--- src/rtl/if_pkg.sv ---
// Shared types and constants for the instruction-fetch stage.
package if_pkg;

    localparam logic [31:0] RESET_PC_DEFAULT   = 32'h8000_0000;
    localparam logic [31:0] INST_NOP           = 32'h0000_0013;
    localparam int unsigned FIFO_DEPTH_DEFAULT = 4;
    localparam int unsigned PTR_W_DEFAULT      = $clog2(FIFO_DEPTH_DEFAULT);

    typedef logic [PTR_W_DEFAULT-1:0] fifo_ptr_t;

    typedef struct packed {
        logic [31:0] pc;
        logic [31:0] inst;
    } fetch_entry_t;

    // Word-align a fetch target; the low two bits are never honoured.
    function automatic logic [31:0] align_pc(input logic [31:0] pc);
        return {pc[31:2], 2'b00};
    endfunction

endpackage

--- src/rtl/if_fifo.sv ---
// Prefetch FIFO of fetch entries; flush empties it in one cycle.
module if_fifo
    import if_pkg::*;
#(
    parameter int unsigned DEPTH = FIFO_DEPTH_DEFAULT
) (
    input  logic                     clk,
    input  logic                     rst,
    input  logic                     push_i,
    input  logic                     pop_i,
    input  logic                     flush_i,
    input  fetch_entry_t             wdata_i,
    output fetch_entry_t             rdata_o,
    output logic                     full_o,
    output logic                     empty_o,
    output logic [$clog2(DEPTH):0]   count_o
);

    localparam int unsigned PTR_W = $clog2(DEPTH);
    localparam int unsigned CNT_W = PTR_W + 1;

    fetch_entry_t     mem_q [DEPTH];
    logic [PTR_W-1:0] rd_q, wr_q;
    logic [CNT_W-1:0] cnt_q, cnt_d;

    always_comb begin
        cnt_d = cnt_q;
        case ({push_i, pop_i})
            2'b10:   cnt_d = cnt_q + CNT_W'(1);
            2'b01:   cnt_d = cnt_q - CNT_W'(1);
            default: cnt_d = cnt_q;
        endcase
    end

    always_ff @(posedge clk or posedge rst) begin
        if (rst) begin
            rd_q  <= '0;
            wr_q  <= '0;
            cnt_q <= '0;
            for (int i = 0; i < int'(DEPTH); i++) mem_q[i] <= '0;
        end else if (flush_i) begin
            rd_q  <= '0;
            wr_q  <= '0;
            cnt_q <= '0;
        end else begin
            if (push_i) begin
                mem_q[wr_q] <= wdata_i;
                wr_q        <= wr_q + PTR_W'(1);
            end
            if (pop_i) rd_q <= rd_q + PTR_W'(1);
            cnt_q <= cnt_d;
        end
    end

    assign rdata_o = mem_q[rd_q];
    assign empty_o = (cnt_q == '0);
    assign full_o  = (cnt_q == CNT_W'(DEPTH));
    assign count_o = cnt_q;

endmodule

--- src/rtl/if_stage.sv ---
// Instruction-fetch stage: fetch PC, prefetch FIFO and decode handshake.
// Define IF_BYPASS_EN for a zero-latency path from the ROM when the FIFO is empty.
module if_stage
    import if_pkg::*;
#(
    parameter logic [31:0] RESET_PC   = RESET_PC_DEFAULT,
    parameter int unsigned FIFO_DEPTH = FIFO_DEPTH_DEFAULT
) (
    input  logic        clk,
    input  logic        rst,
    output logic [31:0] inst_addr_o,
    input  logic [31:0] inst_i,
    input  logic        redirect_i,
    input  logic [31:0] redirect_pc_i,
    input  logic        id_ready_i,
    output logic        id_valid_o,
    output logic [31:0] id_inst_o,
    output logic [31:0] id_pc_o
);

    localparam int unsigned CNT_W = $clog2(FIFO_DEPTH) + 1;

    logic [31:0]      fetch_pc_q, fetch_pc_d;
    logic             fifo_push, fifo_pop, fifo_full, fifo_empty;
    logic             pop, fetch_adv, bypass, bypass_take;
    logic [CNT_W-1:0] fifo_count_unused;
    fetch_entry_t     fifo_wdata, fifo_rdata;

`ifdef IF_BYPASS_EN
    assign bypass = fifo_empty & ~redirect_i & ~rst;
`else
    assign bypass = 1'b0;
`endif

    // Handshake, push arbitration and next fetch PC.
    always_comb begin
        pop         = id_valid_o & id_ready_i;
        bypass_take = bypass & id_ready_i;
        fetch_adv   = ~redirect_i & (~fifo_full | pop);
        fifo_push   = fetch_adv & ~bypass_take;
        fifo_pop    = pop & ~fifo_empty;
        fifo_wdata  = '{pc: fetch_pc_q, inst: inst_i};
        fetch_pc_d  = fetch_pc_q;
        if (redirect_i)     fetch_pc_d = align_pc(redirect_pc_i);
        else if (fetch_adv) fetch_pc_d = fetch_pc_q + 32'd4;
    end

    always_ff @(posedge clk or posedge rst) begin
        if (rst) fetch_pc_q <= RESET_PC;
        else     fetch_pc_q <= fetch_pc_d;
    end

    if_fifo #(.DEPTH(FIFO_DEPTH)) u_fifo (
        .clk     (clk),
        .rst     (rst),
        .push_i  (fifo_push),
        .pop_i   (fifo_pop),
        .flush_i (redirect_i),
        .wdata_i (fifo_wdata),
        .rdata_o (fifo_rdata),
        .full_o  (fifo_full),
        .empty_o (fifo_empty),
        .count_o (fifo_count_unused)
    );

    assign inst_addr_o = fetch_pc_q;

`ifdef IF_BYPASS_EN
    always_comb begin
        id_valid_o = ~fifo_empty | bypass;
        id_inst_o  = '0;
        id_pc_o    = '0;
        if (~fifo_empty) begin
            id_inst_o = fifo_rdata.inst;
            id_pc_o   = fifo_rdata.pc;
        end else if (bypass) begin
            id_inst_o = inst_i;
            id_pc_o   = fetch_pc_q;
        end
    end
`else
    // Registered path only; an empty FIFO presents zeros.
    always_comb begin
        id_valid_o = ~fifo_empty;
        id_inst_o  = fifo_empty ? 32'd0 : fifo_rdata.inst;
        id_pc_o    = fifo_empty ? 32'd0 : fifo_rdata.pc;
    end
`endif

endmodule

--- config.mk ---
export PLATFORM = ihp-sg13g2
export DESIGN_NAME = if_stage
export DESIGN_NICKNAME = d
export VERILOG_FILES = /design/src/rtl/if_pkg.sv /design/src/rtl/if_fifo.sv /design/src/rtl/if_stage.sv
export SDC_FILE = /design/constraint.sdc
export NUM_CORES = 1
export LEC_CHECK = 0
export BUFFER_PORTS_ARGS = -buffer_cell sg13g2_buf_2
export CORE_MARGIN = 22
export CORE_UTILIZATION = 45
export CTS_CLUSTER_SIZE = 7
export DETAILED_ROUTE_END_ITERATION = 6
export PLACE_DENSITY = 0.68
export SLEW_MARGIN = 20
export SYNTH_ARGS = -nofsm -noshare
export SYNTH_HDL_FRONTEND = slang
export SYNTH_SLANG_ARGS = --single-unit
--- constraint.sdc ---
create_clock -name clk -period 5.5 [get_ports clk]
set_input_delay 0.825 -clock clk [delete_from_list [all_inputs] [get_ports clk]]
set_output_delay 0.825 -clock clk [all_outputs]
set_load 0.01 [all_outputs]
==> flow_summary.json <==
{
  "dp_hpwl_um": 34210,
  "yosysSeqAreaShare": 0.5733,
  "p_per_area_nw_per_um2": 241.3,
  "fp-row-count": 61,
  "cts-root-buf": "buf_8",
  "areaGrowthSynthToFinish_pct": 16.03,
  "worst_setup_path_start_kind": "flip-flop",
  "dieHeight_um": 276.6,
  "rsz0062_at_grt": "no",
  "tightest_slew_ns": 0.7481,
  "track_usage": 0.07680,
  "cts_sinks": 285,
  "hold_buffers": 0,
  "skew_ns": 0.005821,
  "core_area_um2": 53570,
  "wl_um": 44940,
  "clk_pin_slew_worst_paths_ns": 0.03,
  "io_pins": 165,
  "fillers": 2774,
  "grt_pass1_wl_um": 68760,
  "via_per_inst": 6.631,
  "cts_resized": 0,
  "reg2regPathDepth": 9,
  "finalCriticalPeriod_ns": 3.122,
  "cp-end-kind": "output pin",
  "die_w_um": 276.6,
  "num_antenna_cells": 0,
  "placement.io_buffers": 158,
  "drtIter0Drc": 322,
  "well_tap_count": 0,
  "critical_path_class": "flip-flop to output pin",
  "drv_fanout": 0,
  "avgSynthCellArea_um2": 24.65,
  "netlist_instances": 988,
  "ant_nets": 0,
  "synth.distinct_cells": 32,
  "cts_buffer_depth": 3,
  "cts_tree": "built",
  "post-route-period-util": 0.5676,
  "fin_util": 0.5275,
  "dieArea_um2": 76530,
  "whs_path_depth": 2,
  "arrival_ns": 2.30,
  "clock.fmax_mhz": 320.3,
  "worst_hold_path_type": "flip-flop to flip-flop",
  "place_congestion": 0.5534,
  "dr.pass1.iters": 4,
  "drive_gt1_frac": 0.1756,
  "first_global_vias": 9302,
  "setup_viol_count_final": 0,
  "synth_seq_cells": 285,
  "grt_max_degree": 9,
  "netlist_area_um2": 24350,
  "maxCapViolations": 0,
  "drc": 0,
  "yosys_warnings": 1,
  "layout_common_cells": "dfrbpq_1, mux2_1, buf_2",
  "relSlewSlack": 0.7017,
  "postCtsSetupBuffers": 0,
  "r2r-end": "u_fifo.mem_q[9]$_DFFE_PP0P_",
  "initial_core_util": 0.4546,
  "final_max_slew_viol_count": 0,
  "reg2reg_from": "u_fifo.count_o[2]$_DFFE_PP0P_",
  "required_ns": 4.68,
  "grt_overflow": 0,
  "cts-htree-levels": 3,
  "cts_buffers": 50,
  "cp-startpoint": "u_fifo.rd_q[1]$_DFFE_PP0P_",
  "r2r_slack_ns": 3.22,
  "finalHoldViolCount": 0,
  "vias": 8309,
  "antenna_found_initial": 0,
  "leakage_uw": 1.803,
  "finalSetupTns_ns": 0,
  "layout.nets": 1315,
  "wire_per_inst_um": 35.86,
  "clock_latency_ns": 0.31,
  "critPathCapture": "id_inst_o[1]",
  "final_common_cell": "dfrbpq_1",
  "crit_fanout": 8,
  "outcome": "completed",
  "max-vdd-ir-drop_uv": 3180
}
-- per-layer routing --
metal | GRT usage | part of all wire | wire, um
Metal2 | 0.1814 | 0.52 | 23230
Metal4 | 0.0001692 | 0.0060 | 271
Metal5 | 0 | 0 | 0
Metal3 | 0.1304 | 0.48 | 21430
-- worst max-delay path: stages (launching register included) --
cell,delay (ns)
dfrbpq_1,0.31
buf_1,0.37
buf_1,0.41
buf_1,0.36
mux4_1,0.32
nor2b_1,0.08
buf_2,0.12
-- synthesized netlist by cell type --
master	number	share of area
o21ai_1	53	0.020
nand2b_1	1	0.00037
nor2_2	1	0.00045
mux2_1	223	0.17
or3_1	2	0.0010
a21o_1	2	0.0010
dfrbpq_1	285	0.57
a22oi_1	2	0.00089
or4_1	6	0.0036
xnor2_1	17	0.010
and2_1	2	0.00074
nor2b_1	71	0.026
a21oi_1	8	0.0030
and4_1	6	0.0036
nand3_1	17	0.0063
nor2b_2	1	0.00052
nor2_1	13	0.0039
nor3_1	9	0.0034
nand3b_1	5	0.0026
mux4_1	62	0.097
nand2_1	67	0.020
inv_1	13	0.0029
buf_4	4	0.0024
nor4_1	8	0.0036
tielo	1	0.00030
xor2_1	7	0.0042
nor4_2	1	0.00089
nand4_1	8	0.0036
buf_2	38	0.014
buf_16	1	0.0019
buf_8	9	0.0087
buf_1	45	0.013
-- sequential cells by signal (all words and copies together), names as in the netlist --
name / cells
u_fifo.mem_q: 248
u_fifo.count_o: 3
inst_addr_o: 30
u_fifo.rd_q: 2
u_fifo.wr_q: 2
-- where the power goes --
| group | total, uW | internal (uW) | switching [uW] |
|---|---|---|---|
| Combinational | 950 | 589 | 361 |
| Clock | 2020 | 1380 | 643 |
| Sequential | 3840 | 3620 | 222 |
| Total | 6820 | 5590 | 1230 |
-- logic make-up (layout without fill, tap and decap cells) --
group           after synthesis  count (layout)  share of synthesized area
flops                       285             285                     0.5733
xor+xnor                     24              24                    0.01430
mux                         285             285                     0.2631
compound gates               65              65                    0.02466
buf+inv                     110             372                    0.04343
simple gates                218             218                    0.08091
other cells                   1               4                  0.0002980
-- through the flow --
stage | std cells | worst slack [ns] | total power (uW) | hold slack [ns] | area (um^2)
final | 1253 | 2.378 | 6818 | 0.2836 | 28260
after CTS | 1253 | 2.328 | 6848 | 0.2819 | 28260
after global routing | 1253 | 2.226 | 7043 | 0.2986 | 28260
after global placement | 1195 | 2.622 | 4795 | 0.2704 | 25860
after detailed placement | 1195 | 2.578 | 4824 | 0.2754 | 25860
after floorplan | 991 | 2.036 | 4529 | 0.2622 | 24380
-- final cells by class --
cell class | count | area [um^2] | share of cell area
Sequential cell | 285 | 13960 | 0.4941
Multi-Input combinational cell | 592 | 9328 | 0.3301
Timing Repair Buffer | 301 | 2471 | 0.08745
Clock buffer | 57 | 2390 | 0.08456
Inverter | 13 | 72.58 | 0.002568
Tie cell | 4 | 29.03 | 0.001027
Clock inverter | 1 | 7.258 | 0.0002568
-- worst min-delay path by stage --
stage / endpoint / from / slack [ns]
6_report: u_fifo.mem_q[115]$_DFFE_PP0P_ / u_fifo.mem_q[115]$_DFFE_PP0P_ / 0.28
3_5_place_dp: u_fifo.mem_q[115]$_DFFE_PP0P_ / u_fifo.mem_q[115]$_DFFE_PP0P_ / 0.28
2_1_floorplan: u_fifo.mem_q[103]$_DFFE_PP0P_ / u_fifo.mem_q[103]$_DFFE_PP0P_ / 0.26
5_1_grt: u_fifo.mem_q[108]$_DFFE_PP0P_ / u_fifo.mem_q[108]$_DFFE_PP0P_ / 0.30
4_1_cts: u_fifo.mem_q[115]$_DFFE_PP0P_ / u_fifo.mem_q[115]$_DFFE_PP0P_ / 0.28
3_3_place_gp: u_fifo.mem_q[63]$_DFFE_PP0P_ / u_fifo.mem_q[63]$_DFFE_PP0P_ / 0.27
Power figures use the tool's default switching activity.
